==> config.mk <==
export PLATFORM = asap7
export DESIGN_NAME = vga_timing_gen
export DESIGN_NICKNAME = d
export VERILOG_FILES = /design/src/rtl/vga_timing_gen.sv
export SDC_FILE = /design/constraint.sdc
export NUM_CORES = 1
export LEC_CHECK = 0
export ABC_AREA = 1
export BUFFER_PORTS_ARGS = -buffer_cell BUFx3_ASAP7_75t_R
export CAP_MARGIN = 0
export CORE_UTILIZATION = 64
export CORNER = TC
export DETAILED_ROUTE_END_ITERATION = 8
export GPL_ROUTABILITY_DRIVEN = 1
export GPL_TIMING_DRIVEN = 0
export PLACE_DENSITY = 0.88
export SLEW_MARGIN = 20
export SYNTH_ARGS = -nofsm -noshare
export SYNTH_HDL_FRONTEND = slang
export SYNTH_SLANG_ARGS = --single-unit
==> constraint.sdc <==
# times in ps, capacitances in fF
create_clock -name clk -period 1040 [get_ports clk]
set_input_delay 52 -clock clk [delete_from_list [all_inputs] [get_ports clk]]
set_output_delay 52 -clock clk [all_outputs]
set_load 3 [all_outputs]
==> src/rtl/vga_timing_gen.sv <==
// vga_timing_gen: parametrised VGA raster timing (sync, display enable, position, look-ahead fetch position); optional frame counter under VGA_FRAME_CNT_EN.
// Latency: every output is registered and describes the position reached on the same clk edge that raises pix_tick.
// Backpressure: none; en=0 freezes divider, counters and outputs, with pix_tick/line_start/frame_start held low.
module vga_timing_gen #(
    parameter int H_ACTIVE   = 640,
    parameter int H_FP       = 16,
    parameter int H_SYNC     = 96,
    parameter int H_BP       = 48,
    parameter int V_ACTIVE   = 480,
    parameter int V_FP       = 10,
    parameter int V_SYNC     = 2,
    parameter int V_BP       = 33,
    parameter int CLK_DIV    = 4,
    parameter bit HS_POL     = 1'b0,
    parameter bit VS_POL     = 1'b0,
    parameter int FETCH_LEAD = 2,
    parameter int COL_W      = 10,
    parameter int ROW_W      = 9
) (
    input  logic             clk,
    input  logic             rst,
    input  logic             en,
    output logic             pix_tick,
    output logic             HSync,
    output logic             VSync,
    output logic             disp_en,
    output logic [COL_W-1:0] col,
    output logic [ROW_W-1:0] row,
    output logic             line_start,
    output logic             frame_start,
    output logic             fetch_en,
    output logic [COL_W-1:0] fetch_col,
    output logic [ROW_W-1:0] fetch_row,
    output logic [15:0]      frame_cnt
);

    localparam int H_TOTAL = H_ACTIVE + H_FP + H_SYNC + H_BP;
    localparam int V_TOTAL = V_ACTIVE + V_FP + V_SYNC + V_BP;
    localparam int H_W     = (H_TOTAL > 1) ? $clog2(H_TOTAL) : 1;
    localparam int V_W     = (V_TOTAL > 1) ? $clog2(V_TOTAL) : 1;
    localparam int DIV_W   = (CLK_DIV > 1) ? $clog2(CLK_DIV) : 1;

    localparam logic [DIV_W-1:0] DIV_LAST = DIV_W'(CLK_DIV - 1);
    localparam logic [H_W-1:0]   H_LAST   = H_W'(H_TOTAL - 1);
    localparam logic [V_W-1:0]   V_LAST   = V_W'(V_TOTAL - 1);

    // One extra bit so that region bounds equal to the axis total still fit.
    localparam logic [H_W:0] H_TOTAL_X  = (H_W + 1)'(H_TOTAL);
    localparam logic [H_W:0] LEAD_X     = (H_W + 1)'(FETCH_LEAD);
    localparam logic [H_W:0] H_ACT_X    = (H_W + 1)'(H_ACTIVE);
    localparam logic [H_W:0] HS_START_X = (H_W + 1)'(H_ACTIVE + H_FP);
    localparam logic [H_W:0] HS_STOP_X  = (H_W + 1)'(H_ACTIVE + H_FP + H_SYNC);
    localparam logic [V_W:0] V_ACT_X    = (V_W + 1)'(V_ACTIVE);
    localparam logic [V_W:0] VS_START_X = (V_W + 1)'(V_ACTIVE + V_FP);
    localparam logic [V_W:0] VS_STOP_X  = (V_W + 1)'(V_ACTIVE + V_FP + V_SYNC);

    logic [DIV_W-1:0] div;
    logic [H_W-1:0]   h;
    logic [V_W-1:0]   v;

    logic             tick;
    logic [H_W-1:0]   h_nxt;
    logic [V_W-1:0]   v_nxt;
    logic [H_W:0]     f_sum;
    logic [H_W-1:0]   fh_nxt;
    logic [V_W-1:0]   fv_nxt;
    logic             frame_hit;

    logic             de_nxt;
    logic             fe_nxt;
    logic             hs_act;
    logic             vs_act;

    // Pixel tick fires on the last divider phase while running.
    assign tick = en && (div == DIV_LAST);

    // Next raster position and the look-ahead position FETCH_LEAD ticks beyond it.
    always_comb begin
        h_nxt  = h + H_W'(1);
        v_nxt  = v;
        if (h == H_LAST) begin
            h_nxt = '0;
            v_nxt = (v == V_LAST) ? '0 : v + V_W'(1);
        end
        f_sum  = {1'b0, h_nxt} + LEAD_X;
        fh_nxt = f_sum[H_W-1:0];
        fv_nxt = v_nxt;
        // Lead never exceeds one line, so at most one horizontal wrap is possible.
        if (f_sum >= H_TOTAL_X) begin
            fh_nxt = H_W'(f_sum - H_TOTAL_X);
            fv_nxt = (v_nxt == V_LAST) ? '0 : v_nxt + V_W'(1);
        end
    end

    // Region decode of the next-state positions so registered outputs carry no lag.
    always_comb begin
        de_nxt = ({1'b0, h_nxt} < H_ACT_X) && ({1'b0, v_nxt} < V_ACT_X);
        fe_nxt = ({1'b0, fh_nxt} < H_ACT_X) && ({1'b0, fv_nxt} < V_ACT_X);
        hs_act = ({1'b0, h_nxt} >= HS_START_X) && ({1'b0, h_nxt} < HS_STOP_X);
        vs_act = ({1'b0, v_nxt} >= VS_START_X) && ({1'b0, v_nxt} < VS_STOP_X);
    end

    assign frame_hit = tick && (h_nxt == '0) && (v_nxt == '0);

    // Divider, raster counters and all registered outputs.
    always_ff @(posedge clk or posedge rst) begin
        if (rst) begin
            div         <= '0;
            h           <= H_LAST;
            v           <= V_LAST;
            pix_tick    <= 1'b0;
            line_start  <= 1'b0;
            frame_start <= 1'b0;
            HSync       <= ~HS_POL;
            VSync       <= ~VS_POL;
            disp_en     <= 1'b0;
            col         <= '0;
            row         <= '0;
            fetch_en    <= 1'b0;
            fetch_col   <= '0;
            fetch_row   <= '0;
        end else begin
            pix_tick    <= tick;
            line_start  <= tick && (h_nxt == '0);
            frame_start <= frame_hit;
            if (en) begin
                div <= tick ? '0 : div + DIV_W'(1);
            end
            if (tick) begin
                h         <= h_nxt;
                v         <= v_nxt;
                HSync     <= hs_act ? HS_POL : ~HS_POL;
                VSync     <= vs_act ? VS_POL : ~VS_POL;
                disp_en   <= de_nxt;
                col       <= de_nxt ? COL_W'(h_nxt) : '0;
                row       <= de_nxt ? ROW_W'(v_nxt) : '0;
                fetch_en  <= fe_nxt;
                fetch_col <= fe_nxt ? COL_W'(fh_nxt) : '0;
                fetch_row <= fe_nxt ? ROW_W'(fv_nxt) : '0;
            end
        end
    end

`ifdef VGA_FRAME_CNT_EN
    // Frame counter advances on the edge that raises frame_start and wraps naturally.
    always_ff @(posedge clk or posedge rst) begin
        if (rst) begin
            frame_cnt <= '0;
        end else if (frame_hit) begin
            frame_cnt <= frame_cnt + 16'd1;
        end
    end
`else
    assign frame_cnt = '0;
`endif

endmodule
==> asap7_excerpts/config.mk <==
# Excerpt of asap7/config.mk
# A value set with ?= is a default, which the design's own settings replace.
export DONT_USE_CELLS          = *x1p*_ASAP7* *xp*_ASAP7*
export DONT_USE_CELLS          += SDF* ICG*
export PLACE_DENSITY ?= 0.60
export MIN_ROUTING_LAYER       ?= M2
export MIN_CLK_ROUTING_LAYER   ?= M4
export MAX_ROUTING_LAYER       ?= M7
==> asap7_excerpts/tech.lef <==
# Excerpt of asap7/lef/asap7_tech_1x_201209.lef
LAYER M1
  TYPE ROUTING ;
  DIRECTION VERTICAL ;
  PITCH 0.036 ;
  WIDTH 0.018 ;
END M1
LAYER M2
  TYPE ROUTING ;
  DIRECTION HORIZONTAL ;
  WIDTH 0.018 ;
  PITCH 0.045 0.036 ;
END M2
LAYER M3
  TYPE ROUTING ;
  DIRECTION VERTICAL ;
  PITCH 0.036 ;
  WIDTH 0.018 ;
END M3
LAYER M4
  TYPE ROUTING ;
  DIRECTION HORIZONTAL ;
  PITCH 0.048 ;
  WIDTH 0.024 ;
END M4
LAYER M5
  TYPE ROUTING ;
  DIRECTION VERTICAL ;
  PITCH 0.048 ;
  WIDTH 0.024 ;
END M5
LAYER M6
  TYPE ROUTING ;
  DIRECTION HORIZONTAL ;
  PITCH 0.064 ;
  WIDTH 0.032 ;
END M6
LAYER M7
  TYPE ROUTING ;
  DIRECTION VERTICAL ;
  PITCH 0.064 ;
  WIDTH 0.032 ;
  TYPE ROUTING ;
  DIRECTION VERTICAL ;
END M7
# Excerpt of asap7/lef/asap7sc7p5t_28_R_1x_220121a.lef
SITE asap7sc7p5t
  CLASS CORE ;
  SIZE 0.054 BY 0.270 ;
END asap7sc7p5t
==> asap7_excerpts/setRC.tcl <==
# Excerpt of asap7/setRC.tcl
# kohm/um and fF/um, for estimates until the routed wires are extracted.
set_layer_rc -layer M2 -resistance 4.62311E-02 -capacitance 1.84542E-01
set_layer_rc -layer M3 -resistance 3.63251E-02 -capacitance 1.53955E-01
set_layer_rc -layer M4 -resistance 2.03083E-02 -capacitance 1.89434E-01
set_layer_rc -layer M5 -resistance 1.93005E-02 -capacitance 1.71593E-01
set_layer_rc -layer M6 -resistance 1.18619E-02 -capacitance 1.76146E-01
set_layer_rc -layer M7 -resistance 1.25311E-02 -capacitance 1.47030E-01
set_wire_rc -signal -resistance 3.23151E-02 -capacitance 1.73323E-01
set_wire_rc -clock -resistance 5.13971E-02 -capacitance 1.44549E-01
==> asap7_excerpts/cells.lib <==
/* Parts of the Liberty data used for synthesis and timing (excerpt, values as in the source). It
   holds, for a selection of cell families, the type with the most total area after synthesis (run
   1). It also covers part of the worst setup path after synthesis (run 1). Some of that path's arcs
   have their delay table, with only the index points near the path's slews and loads. Of an arc's
   conditions, only those that set its delay on the path are kept. Further tables are examples, with
   their first few index points only. All files have the units and conditions of the first.
   Everything else is left out. */
/* asap7/lib/NLDM/asap7sc7p5t_INVBUF_RVT_TT_nldm_220122.lib.gz */
library (asap7sc7p5t_INVBUF_RVT_TT_nldm_211120) {
  delay_model : table_lookup;
  capacitive_load_unit (1,ff);
  leakage_power_unit : "1pW";
  time_unit : "1ps";
  voltage_unit : "1V";
  nom_temperature : 25;
  nom_voltage : 0.7;
  operating_conditions (PVT_0P7V_25C) {
    process : 1;
    temperature : 25;
    voltage : 0.7;
  }
  lu_table_template (delay_template_7x7_x1) {
    variable_1 : input_net_transition;
    variable_2 : total_output_net_capacitance;
  }
  cell (BUFx12f_ASAP7_75t_R) {
    area : 0.26244;
    pin (Y) {
      direction : output;
      function : "A";
      timing () {
        related_pin : "A";
        timing_sense : positive_unate;
        timing_type : combinational;
        cell_fall (delay_template_7x7_x1) {
          index_1 ("40, 80");
          index_2 ("5.76, 11.52");
          values ( \
            "27.5888, 30.0249", \
            "35.7581, 38.3931" \
          );
        }
      }
    }
    pin (A) {
      direction : input;
      capacitance : 2.34288;
    }
  }
  cell (INVx1_ASAP7_75t_R) {
    area : 0.04374;
    leakage_power () {
      value : 51.1588;
    }
    pin (Y) {
      direction : output;
      function : "!A";
    }
    pin (A) {
      direction : input;
      capacitance : 0.619928;
    }
  }
  cell (INVx4_ASAP7_75t_R) {
    area : 0.08748;
    pin (Y) {
      direction : output;
      function : "!A";
      timing () {
        related_pin : "A";
        timing_sense : negative_unate;
        timing_type : combinational;
        cell_fall (delay_template_7x7_x1) {
          index_1 ("40, 80");
          index_2 ("2.88, 5.76, 11.52");
          values ( \
            "12.6876, 17.405, 24.3913", \
            "16.5167, 23.0462, 32.7445" \
          );
        }
      }
    }
    pin (A) {
      direction : input;
      capacitance : 2.33645;
    }
  }
}
/* asap7/lib/NLDM/asap7sc7p5t_OA_RVT_TT_nldm_211120.lib.gz */
library (asap7sc7p5t_OA_RVT_TT_nldm_211120) {
  lu_table_template (delay_template_7x7_x1) {
    variable_1 : input_net_transition;
    variable_2 : total_output_net_capacitance;
  }
  cell (OAI21x1_ASAP7_75t_R) {
    area : 0.11664;
    leakage_power () {
      value : 140.085;
    }
    pin (Y) {
      direction : output;
      function : "(!A1 * !A2) + (!B)";
      timing () {
        related_pin : "B";
        timing_sense : negative_unate;
        timing_type : combinational;
        when : "(!A1 * A2)";
        cell_rise (delay_template_7x7_x1) {
          index_1 ("5, 10, 20");
          index_2 ("1.44, 2.88, 5.76");
          values ( \
            "7.38164, 10.3578, 16.1743", \
            "9.22537, 12.1412, 17.976", \
            "12.2765, 15.8883, 21.7398" \
          );
        }
      }
    }
    pin (A1) {
      direction : input;
      capacitance : 1.1124;
    }
    pin (A2) {
      direction : input;
      capacitance : 0.952497;
    }
    pin (B) {
      direction : input;
      capacitance : 1.25069;
    }
  }
}
/* asap7/lib/NLDM/asap7sc7p5t_SEQ_RVT_TT_nldm_220123.lib */
library (asap7sc7p5t_SEQ_RVT_TT_nldm_220123) {
  power_lut_template (passive_power_template_7x1) {
    variable_1 : input_transition_time;
  }
  cell (DFFASRHQNx1_ASAP7_75t_R) {
    area : 0.37908;
    leakage_power () {
      value : 288.555;
    }
    pin (QN) {
      direction : output;
      function : "IQN";
    }
    pin (CLK) {
      direction : input;
      capacitance : 0.462899;
      internal_power () {
        when : "(!D * !RESETN * !SETN * !QN)";
        rise_power (passive_power_template_7x1) {
          index_1 ("5, 10");
          values ( \
            "0.267014, 0.264108" \
          );
        }
      }
    }
    pin (D) {
      direction : input;
      capacitance : 0.561679;
    }
    pin (RESETN) {
      direction : input;
      capacitance : 0.73979;
    }
    pin (SETN) {
      direction : input;
      capacitance : 1.07945;
    }
    ff (IQN,IQNN) {
      clear : "!SETN";
      clocked_on : "CLK";
      next_state : "!D";
      preset : "!RESETN";
    }
  }
}
/* asap7/lib/NLDM/asap7sc7p5t_SIMPLE_RVT_TT_nldm_211120.lib.gz */
library (asap7sc7p5t_SIMPLE_RVT_TT_nldm_211120) {
  lu_table_template (delay_template_7x7_x1) {
    variable_1 : input_net_transition;
    variable_2 : total_output_net_capacitance;
  }
  power_lut_template (power_template_7x7_x1) {
    variable_1 : input_transition_time;
    variable_2 : total_output_net_capacitance;
  }
  cell (NAND2x1_ASAP7_75t_R) {
    area : 0.08748;
    leakage_power () {
      value : 91.2355;
    }
    pin (Y) {
      direction : output;
      function : "(!A) + (!B)";
      internal_power () {
        related_pin : "B";
        rise_power (power_template_7x7_x1) {
          index_1 ("5, 10");
          index_2 ("0.72, 1.44, 2.88");
          values ( \
            "0.193895, 0.201608, 0.207855", \
            "0.186267, 0.19231, 0.1993" \
          );
        }
      }
    }
    pin (A) {
      direction : input;
      capacitance : 0.990183;
    }
    pin (B) {
      direction : input;
      capacitance : 0.990331;
    }
  }
  cell (NAND2x2_ASAP7_75t_R) {
    area : 0.1458;
    pin (Y) {
      direction : output;
      function : "(!A) + (!B)";
      timing () {
        related_pin : "B";
        timing_sense : negative_unate;
        timing_type : combinational;
        cell_fall (delay_template_7x7_x1) {
          index_1 ("20, 40");
          index_2 ("5.76, 11.52");
          values ( \
            "17.8812, 26.0806", \
            "23.338, 32.9277" \
          );
        }
      }
    }
    pin (A) {
      direction : input;
      capacitance : 1.92205;
    }
    pin (B) {
      direction : input;
      capacitance : 2.03952;
    }
  }
  cell (NOR2x1_ASAP7_75t_R) {
    area : 0.08748;
    leakage_power () {
      value : 82.0628;
    }
    pin (Y) {
      direction : output;
      function : "(!A * !B)";
    }
    pin (A) {
      direction : input;
      capacitance : 1.00136;
    }
    pin (B) {
      direction : input;
      capacitance : 1.01718;
    }
  }
}
# The excerpt's cells in the synthesized netlist (run 1)
# synth_cells_by_type
lib_cell,n,area_um2
DFFASRHQNx1,67,25.398
NAND2x1,53,4.636
NOR2x1,53,4.636
OAI21x1,35,4.082
INVx1,93,4.068
NAND2x2,2,0.292
BUFx12f,1,0.262
INVx4,1,0.087
other types (30),199,22.628
total,504,66.091

# Cell delays on the worst setup path before layout (run 1)
# No wires, ideal clock.
# synth_launch
path_kind,reg2reg
launch_clk_at_ps,0.0
# synth_path_arcs
lib_cell,arc,edge_in_out,in_slew_ps,fanout,load_cap_fF,cell_delay_ps,out_arrival_ps
DFFASRHQNx1,CLK to QN,rise to rise,0.0,4,4.15,69.5,69.5
NOR2x2,A to Y,rise to fall,49.9,6,6.49,31.8,101.3
NAND2x2,B to Y,fall to rise,35.3,8,9.79,36.7,137.9
INVx4,A to Y,rise to fall,52.8,3,4.21,16.3,154.3
NAND3x2,B to Y,fall to rise,18.4,5,3.94,22.5,176.7
OAI21x1,B to Y,rise to fall,33.6,8,8.23,39.2,216.0
NAND3x1,B to Y,fall to rise,57.6,2,1.95,34.6,250.6
AOI21x1,A2 to Y,rise to fall,36.5,1,1.11,14.9,265.5
AOI21x1,A1 to Y,fall to rise,21.9,2,2.22,20.0,285.5
BUFx6f,A to Y,rise to rise,27.2,10,10.24,27.3,312.7
NAND2x1,B to Y,rise to fall,19.6,1,1.25,12.2,325.0
OAI21x1,B to Y,fall to rise,15.7,2,2.34,13.0,338.0
NOR3x1,B to Y,rise to fall,28.7,1,0.96,18.6,356.6
AOI21x1,A2 to Y,fall to rise,19.8,2,2.59,21.7,378.3
NAND2x2,B to Y,rise to fall,30.3,10,10.91,28.7,407.0
BUFx12f,A to Y,fall to fall,43.6,10,9.82,30.0,437.0
OAI21x1,A2 to Y,fall to rise,12.4,1,0.56,11.6,448.6
# synth_path_end
t_arrival_ps,448.6
required_time_ps,1014.2
slack_ps,565.6

==> results of run 1 <==
==> power breakdown <==
group,internal [mW],switching [mW],leakage (nW),total (mW)
Clock,0.0190,0.0274,1.58,0.0464
Combinational,0.0194,0.0318,54.4,0.0513
Sequential,0.0510,0.00461,9.77,0.0556
Total,0.0894,0.0638,65.8,0.153
==> metrics by stage <==
step / hold slack [ps] / util [%] / setup WS (ps)
global placement: 57.1 / 75.2 / 518
global route: 0.898 / 77.1 / 490
finish: 8.28 / 77.1 / 504
detailed placement: 57.8 / 75.6 / 511
floorplan: 54.8 / - / 566
CTS: 0.750 / 77.0 / 510
==> cell usage after synthesis, types with 2 or more instances <==
cell type	count
OR4x1	2
INVx2	2
AND3x1	7
NAND2x2	2
BUFx6f	2
NAND3x2	2
AND2x2	20
AOI21x1	13
AO22x1	19
OA21x2	2
NAND3x1	12
NAND2x1	53
NOR3x1	7
NOR2x2	5
XOR2x2	19
OR3x1	8
BUFx3	2
BUFx2	27
AOI22x1	2
AND4x1	3
XNOR2x2	4
NOR2x1	53
INVx1	93
DFFASRHQNx1	67
OAI21x1	35
AO21x1	28
AND5x1	4
==> cell families after synthesis <==
logic type	share of synthesized area [%]
and+or+nand+nor	27.5
AOI/OAI and AO/OA	17.1
xor gates and xnor gates	6.11
other	0.132
DFF	38.4
buffers and inverters	10.7
==> state kept, by name, summed over array words and instances (netlist names), 2 cells and up <==
signal,count
col,10
div,2
fetch_col,10
fetch_row,9
h,10
row,9
v,10
==> how the worst min path moves through the flow <==
| stage | startpoint | endpoint | slack [ps] |
|---|---|---|---|
| detailed placement | fetch_en | fetch_en | 58 |
| CTS | rst | row[7] | 0.8 |
| finish | en | div[0] | 8 |
| global route | en | div[0] | 0.9 |
| floorplan | fetch_en | fetch_en | 55 |
| global placement | fetch_en | fetch_en | 57 |
==> timing repair <==
item / in CTS / in global routing
endpoints found under the hold margin: 0 / 9
setup buffers: 0 / 0
hold buffers: 0 / 1
==> layer usage <==
metal  global-route usage (%)  part of all wire (%)
M2                       23.3                    36
M3                       21.2                    50
M4                       2.71                    11
M5                       2.81                   2.6
M6                          0                     0
M7                          0                     0
==> area by class of cell <==
cell class	instances	area [µm²]	area share (%)
clock inverters	3	0.248	0.319
inverters	97	4.37	5.63
well taps	74	2.16	2.78
tie cells	83	3.63	4.67
repair buffers	49	4.51	5.79
multi-input cells	306	33.6	43.2
clock buffers	13	1.18	1.52
plain buffers	32	2.70	3.47
flip-flops and latches	67	25.4	32.7
==> worst max-delay path: cells and delay by family (launching register included) <==
family / cells / cell delay, ps
and+or+nand+nor: 7 / 209
AOI/OAI and AO/OA: 6 / 136
DFF: 1 / 83
buffers and inverters: 3 / 79
==> flow_summary.toml, run 1 <==
[critical_path]
required_ps = 1085
max_stage_delay_ps = 83
cp_slowest_cell = "DFFASRHQNx1"
r2r_slack_ps = 504
critPathArrivalTime_ps = 580
r2r_cells = 16
path_max_fanout = 10
rr_startpoint = "h[0]"
path_cells = "NOR2x2, NAND2x2, INVx4, NAND3x2, OAI21x1, NAND3x1, AOI21x1, AOI21x1, BUFx6f, NAND2x1, OAI21x1, NOR3x1, AOI21x1, NAND2x2, BUFx12f, OAI21x1"
reg2reg_to = "fetch_col[1]"
end_kind = "flop"
cp-endpoint = "fetch_col[1]"
cp-start-kind = "flop"
crit_type = "reg2reg"
crit_start = "h[0]"

[power]
p_per_area_mw_per_mm2 = 1970
total_leakage_power_nw = 65.8
fin_total_pwr_uw = 153
irDropWorstVdd_uv = 1030

[synthesis]
netlist_area_um2 = 66.1
netlist_instances = 504
yosys.area.top_type = "DFFASRHQNx1"
ys_seq_area_share_pct = 38.4
synth_top_cell_area_share_pct = 38.4
synth.distinct_cells = 38
synth_top_flop_cell = "DFFASRHQNx1"
yosys-top-cells-area = "DFFASRHQNx1 (38%), NAND2x1 (7.0%), NOR2x1 (7.0%)"
synth_seq_cells = 67
synth.avg_cell_area_um2 = 0.131
yosysWarningCount = 1
async_reset_ff_share_pct = 100

[detailed_routing]
route.detailed.drc = 0
wl_per_cell_um = 1.67
m3WireLength_um = 602
viasPerCell = 6.30
vias = 4559
drtAntennaViolNets = 0
wl_m4_um = 138
totalWireLength_mm = 1.21
firstDrtPassIters = 3
m2_length_um = 434
drt_iter0_drc = 125

[floorplanning]
start_util_pct = 65.5
rows = 37
die_y_um = 12.2
io_pins = 64
die_area_um2 = 148
core_area_um2 = 101
die_x_um = 12.2

[sta]
maxSlewHeadroom_pct = 63.9
finClkSkew_ps = 5.97
finalSetupViolations = 0
fin_crit_ps = 536
rsz0062_at_grt = "false"
finalCritPeriodShare_pct = 51.5
tns_ps = 0
slew_viol_final = 0
timing.fmax_mhz = 1870
report.final.hold_viol_count = 0
worst_pin_slew_ps = 116

[outcome]
outcome = "finished clean"

[worst_hold_path]
hold_depth = 2
hp-class = "in2reg"

[clock_network]
clk_pin_slew_ps = 34
root_buffer = "BUFx2"
post_cts_resized = 0
cts_buffer_depth = 2
insertion_delay_ps = 65
numCtsBuffers = 9
cts_tree = "built"
cts.sinks = 67
htree_levels = 3

[grt]
grt_max_degree = 36
grtUsageTotal_pct = 10.2
grt_pass1_vias = 4299
grt_pass1_wl_mm = 1.99
grt_remaining_overflow = 0

[cells_and_area]
final_cell_mix = "INVx1 (92), DFFASRHQNx1 (67), TIEHIx1 (67), NAND2x1 (53), NOR2x1 (53)"
final_cells = 724
diodes = 0
final_nets = 648
drive_gt1_share_pct = 24.5
fillers = 512
fin_area_um2 = 77.8
final_common_cell = "INVx1"
syn2layout_area_growth_pct = 17.6

[placement]
dpl.cell_count = 707
io_buffers = 47
place_area_um2 = 76.3
gp_congestion = 0.543
dpl.hpwl_um = 986

[run]
maxCapViolations = 0
Power figures use the tool's default switching activity.
==> run 2, diff against run 1 <==
--- a/config.mk
+++ b/config.mk
@@ -8,12 +8,12 @@
 export ABC_AREA = 1
 export BUFFER_PORTS_ARGS = -buffer_cell BUFx3_ASAP7_75t_R
 export CAP_MARGIN = 0
-export CORE_UTILIZATION = 64
+export CORE_UTILIZATION = 59
 export CORNER = TC
 export DETAILED_ROUTE_END_ITERATION = 8
 export GPL_ROUTABILITY_DRIVEN = 1
 export GPL_TIMING_DRIVEN = 0
-export PLACE_DENSITY = 0.88
+export PLACE_DENSITY = 0.82
 export SLEW_MARGIN = 20
 export SYNTH_ARGS = -nofsm -noshare
 export SYNTH_HDL_FRONTEND = slang
==> constraint.sdc (replaced) <==
# times in ps, capacitances in fF
create_clock -name clk -period 525 [get_ports clk]
set_input_delay 26.25 -clock clk [delete_from_list [all_inputs] [get_ports clk]]
set_output_delay 26.25 -clock clk [all_outputs]
set_load 3 [all_outputs]
==> run 2 against run 1 <==
Worst setup slack worse by 490 ps. Clock-buffer cell count is 3 lower. Die area is 7.0% higher. Sequential share of layout area shrank 0.58 points. Critical path type unchanged. Largest cell class unchanged. Highest routed layer unchanged.
==> flow_summary.toml, run 2 (same netlist as run 1, synthesis figures left out) <==
[outcome]
outcome = "finished clean"

[cells_and_area]
final_common_cell = "INVx1"
drive_gt1_share_pct = 26.1
final_cells = 739
final_util_pct = 73.3
final_cell_mix = "INVx1 (92), DFFASRHQNx1 (67), TIEHIx1 (67), BUFx3 (59), NOR2x1 (53)"
final_nets = 661
fillers = 572
diodes = 0
fin_area_um2 = 79.2
syn2layout_area_growth_pct = 19.8

[critical_path]
rr_startpoint = "h[1]"
path_max_fanout = 10
r2r_cells = 17
end_kind = "flop"
required_ps = 572
crit_type = "reg2reg"
cp-start-kind = "flop"
reg2reg_to = "fetch_col[9]"
r2r_slack_ps = 17
critPathArrivalTime_ps = 554

[clock_network]
root_buffer = "BUFx2"
numCtsBuffers = 9
clk_pin_slew_ps = 40
cts_tree = "built"
insertion_delay_ps = 66
cts_buffer_depth = 2
htree_levels = 3
cts.sinks = 67

[grt]
grt_pass1_wl_mm = 2.01
grtUsageTotal_pct = 9.44
grt_remaining_overflow = 0
grt_max_degree = 35
grt_pass1_vias = 4230

[detailed_routing]
drt_iter0_drc = 88
wl_per_cell_um = 1.65
route.detailed.drc = 0
totalWireLength_mm = 1.22
firstDrtPassIters = 4
drtAntennaViolNets = 0
viasPerCell = 6.13
vias = 4533

[floorplanning]
io_pins = 64
core_area_um2 = 108
die_x_um = 12.6
die_area_um2 = 158
die_y_um = 12.6
start_util_pct = 61.2
rows = 38

[placement]
gp_congestion = 0.583
dpl.hpwl_um = 956
place_area_um2 = 76.3
dpl.cell_count = 709
io_buffers = 47

[worst_hold_path]
hp-class = "in2reg"
hold_depth = 4
hold_start = "en"
min_to = "div[1]"

[sta]
timing.fmax_mhz = 1970
report.final.hold_viol_count = 0
tns_ps = 0
worst_pin_slew_ps = 111
finClkSkew_ps = 7.23
finalCritPeriodShare_pct = 96.8
maxSlewHeadroom_pct = 65.5
fin_crit_ps = 508
slew_viol_final = 0
finalSetupViolations = 0

[run]
maxCapViolations = 0

[power]
total_leakage_power_nw = 67.8
fin_total_pwr_uw = 312
irDropWorstVdd_uv = 4210
p_per_area_mw_per_mm2 = 3940
## run 2: cell count changes in the layout (fill, tap and decap cells not counted)
cell / change
INVx5: +3
NAND2x2: +1
BUFx8: -1
CKINVDCx5p33: +1
NAND2x1: -1
INVx4: -2
BUFx2: +1
BUFx3: +10
INVx3: +1
## run 2: power by group
| part | switching [mW] | internal [mW] | leakage [nW] |
|---|---|---|---|
| combinational | 0.0674 | 0.0442 | 56.4 |
| clock | 0.0605 | 0.0318 | 1.60 |
| sequential | 0.00751 | 0.101 | 9.77 |
## run 2: metrics by stage
stage | worst slack [ps] | hold WS (ps)
detailed placement | -0.807 | 52.2
CTS | 2.81 | 2.75
finish | 17.0 | 3.55
global placement | 11.0 | 56.8
floorplan | 50.6 | 40.2
global route | -2.94 | 1.18
## run 2: what timing repair did
action | CTS | global route
hold buffers | 4 | 0
setup endpoints to repair | 5 | 10
setup buffers | 2 | 8
hold endpoints to repair | 35 | 0
cloned | 0 | 0
pin swaps | 0 | 2
gates resized for setup | 0 | 1
## run 2: worst max path at each step
stage	start	end	slack, ps	depth (start not counted)
floorplan	h[0]	fetch_col[1]	51	16
global placement	h[0]	fetch_col[1]	11	16
detailed placement	h[0]	fetch_col[1]	-0.8	16
CTS	h[2]	fetch_col[9]	3	16
global route	h[1]	fetch_col[6]	-3	17
finish	h[1]	fetch_col[9]	17	17
## run 2: area by class of cell
type	instances	area, µm²	share of cell area (%)
timing repair buffer	62	5.60	7.07
buffer	32	2.70	3.41
inverter	97	4.37	5.52
multi-input combinational	306	33.6	42.5
sequential	67	25.4	32.1
clock buffer	10	0.860	1.09
tap	76	2.22	2.80
clock inverter	6	0.773	0.976
tie	83	3.63	4.59
## run 2: metal layers
metal | GRT usage [%] | vias to the layer above | routed length (µm)
M1 | - | 1785 | -
M2 | 22.9 | 2462 | 467
M3 | 18.8 | 254 | 600
M4 | 2.81 | 32 | 126
M5 | 1.81 | 0 | 21
M6 | 0 | 0 | 0
M7 | 0 | - | 0
## run 2: worst max-delay path, cell delays in order (launching register included)
cell         delay (ps)
DFFASRHQNx1          81
NOR2x2               30
NAND2x2              38
INVx4                17
NAND3x2              26
OAI21x1              37
BUFx3                32
AOI21x1              15
OAI21x1              12
OAI21x1              19
BUFx3                32
NAND2x1              15
OAI21x1              16
NAND2x1              12
AOI21x1              22
NAND2x2              31
BUFx12f              32
OAI21x1              13
==> run 3, diff against run 2 <==
--- a/config.mk
+++ b/config.mk
@@ -10,6 +10,7 @@
 export CAP_MARGIN = 0
 export CORE_UTILIZATION = 59
 export CORNER = TC
+export CTS_BUF_LIST = BUFx8_ASAP7_75t_R BUFx16f_ASAP7_75t_R
 export DETAILED_ROUTE_END_ITERATION = 8
 export GPL_ROUTABILITY_DRIVEN = 1
 export GPL_TIMING_DRIVEN = 0
==> run 3 against run 2 <==
Critical path depth unchanged. Design area is 0.24% higher. Flip-flop and latch count did not move. Combinational power fell by 6%. Sequential power hardly changed. Global-route usage grew 0.18 points. Sequential share of layout area is 0.077 points lower. Critical path type unchanged. Highest routed layer unchanged.
==> flow_summary.toml, run 3 (same netlist as run 1, synthesis figures left out) <==
[floorplanning]
die_x_um = 12.6
io_pins = 64
core_area_um2 = 108
rows = 38
start_util_pct = 61.2
die_y_um = 12.6
die_area_um2 = 158

[detailed_routing]
wl_m4_um = 127
viasPerCell = 6.24
drt_iter0_drc = 64
firstDrtPassIters = 3
m2_length_um = 470
drtAntennaViolNets = 0
m3WireLength_um = 595
wl_per_cell_um = 1.67
route.detailed.drc = 0
totalWireLength_mm = 1.22
vias = 4571

[sta]
fin_ws_ps = 18.1
finalCritPeriodShare_pct = 96.6
maxSlewHeadroom_pct = 65.8
whs_ps = 7.74
worst_pin_slew_ps = 109
finClkSkew_ps = 3.41
slew_viol_final = 0
fin_crit_ps = 507
timing.fmax_mhz = 1970
finalSetupViolations = 0
report.final.hold_viol_count = 0

[critical_path]
path_cells = "NOR2x2, NAND2x2, NOR2x2, NAND3x1, NOR2x1, NAND2x1, OAI21x1, NAND2x2, NAND2x1, NOR2x1, AOI21x1, OAI21x1, NAND2x1, AOI21x1, NAND2x2, BUFx12f, OAI21x1"
cp_slowest_cell = "DFFASRHQNx1"
required_ps = 560
max_stage_delay_ps = 75
r2r_slack_ps = 18
cp-start-kind = "flop"
path_depth = 17
critPathArrivalTime_ps = 542
end_kind = "flop"
path_max_fanout = 10
r2r_cells = 17
crit_family = "simple AND/OR/NAND/NOR gates"
crit_type = "reg2reg"
critical_path_buf_inv_count = 1

[grt]
grtUsageTotal_pct = 9.62
grt_remaining_overflow = 0
grt_max_degree = 35
grt_pass1_vias = 4231
grt_pass1_wl_mm = 2.03

[placement]
io_buffers = 47
dpl_worst_slack_ps = -0.807
dpl.hpwl_um = 956
gp_congestion = 0.583

[outcome]
outcome = "finished clean"

[clock_network]
insertion_delay_ps = 54
clk_pin_slew_ps = 16
cts_tree = "built"
cts_buffer_depth = 2
root_buffer = "BUFx8"
numCtsBuffers = 9
cts.sinks = 67
htree_levels = 3

[worst_hold_path]
hp-class = "in2async"

[power]
irDropWorstVdd_uv = 3960
fin_total_pwr_uw = 343
total_leakage_power_nw = 68.2
p_per_area_mw_per_mm2 = 4320

[cells_and_area]
fillers = 567
final_cell_mix = "INVx1 (92), DFFASRHQNx1 (67), TIEHIx1 (67), BUFx3 (54), NOR2x1 (53)"
diodes = 0
syn2layout_area_growth_pct = 20.1
final_common_cell = "INVx1"
final_nets = 654
final_util_pct = 73.5
drive_gt1_share_pct = 25.3

[run]
maxCapViolations = 0
## run 3: cell types whose count changed in the layout (fill, tap and decap cells not counted), sizes merged
cell and change:
BUF -8, INV +1
## run 3: repair_timing
| item | 4_1_cts | 5_1_grt |
|---|---|---|
| hold buffers | 2 | 0 |
| hold endpoints to repair | 30 | 0 |
| setup buffers | 0 | 5 |
| resized for setup | 0 | 1 |
| endpoints found under the setup margin | 0 | 10 |
## run 3: per-layer routing
| layer | global-route usage [%] | vias to the layer above | share of wire (%) |
|---|---|---|---|
| M7 | 0 | - | 0 |
| M6 | 0 | 0 | 0 |
| M5 | 2.39 | 0 | 2.2 |
| M4 | 2.81 | 41 | 10 |
| M3 | 18.9 | 283 | 49 |
| M2 | 23.1 | 2476 | 39 |
| M1 | - | 1771 | - |
## run 3: final cells by class
| class | count | area (µm²) | share of cell area [%] |
|---|---|---|---|
| Buffer | 32 | 2.70 | 3.40 |
| Clock buffer | 9 | 1.57 | 1.98 |
| Clock inverter | 7 | 0.831 | 1.05 |
| Inverter | 97 | 4.37 | 5.51 |
| Multi-Input combinational cell | 306 | 33.6 | 42.4 |
| Sequential cell | 67 | 25.4 | 32.0 |
| Tap cell | 76 | 2.22 | 2.79 |
| Tie cell | 83 | 3.63 | 4.57 |
| Timing Repair Buffer | 55 | 5.02 | 6.32 |
## run 3: path summary, 6_finish.rpt
path | from | endpoint
max | h[1] | fetch_col[9]
min | rst | fetch_col[1]
max reg2reg | h[1] | fetch_col[9]
min reg2reg | fetch_en | fetch_en
max in group asynchronous | rst | h[8]
min in group clk | en | div[0]
## run 3: metrics by stage
stage,TNS [ps],area (µm²),std cells
final,0,79.4,732
after global routing,-0.0212,79.4,732
after CTS,0,78.9,727
after detailed placement,-0.807,76.3,709
after global placement,0,76.0,708
after floorplan,0,69.6,585
## run 3: power by group
group / switching [mW] / total, mW / internal, mW / leakage, nW
clock network: 0.0626 / 0.128 / 0.0650 / 2.88
registers: 0.00886 / 0.111 / 0.102 / 9.77
logic: 0.0646 / 0.105 / 0.0400 / 55.5
total: 0.136 / 0.343 / 0.207 / 68.2
## run 3: worst reg2reg max path, stage by stage, from the launching register on
cell and delay (ps):
DFFASRHQNx1 75, NOR2x2 31, NAND2x2 42, NOR2x2 23, NAND3x1 32, NOR2x1 24
NAND2x1 29, OAI21x1 23, NAND2x2 31, NAND2x1 15, NOR2x1 20, AOI21x1 14
OAI21x1 16, NAND2x1 12, AOI21x1 22, NAND2x2 31, BUFx12f 33, OAI21x1 14
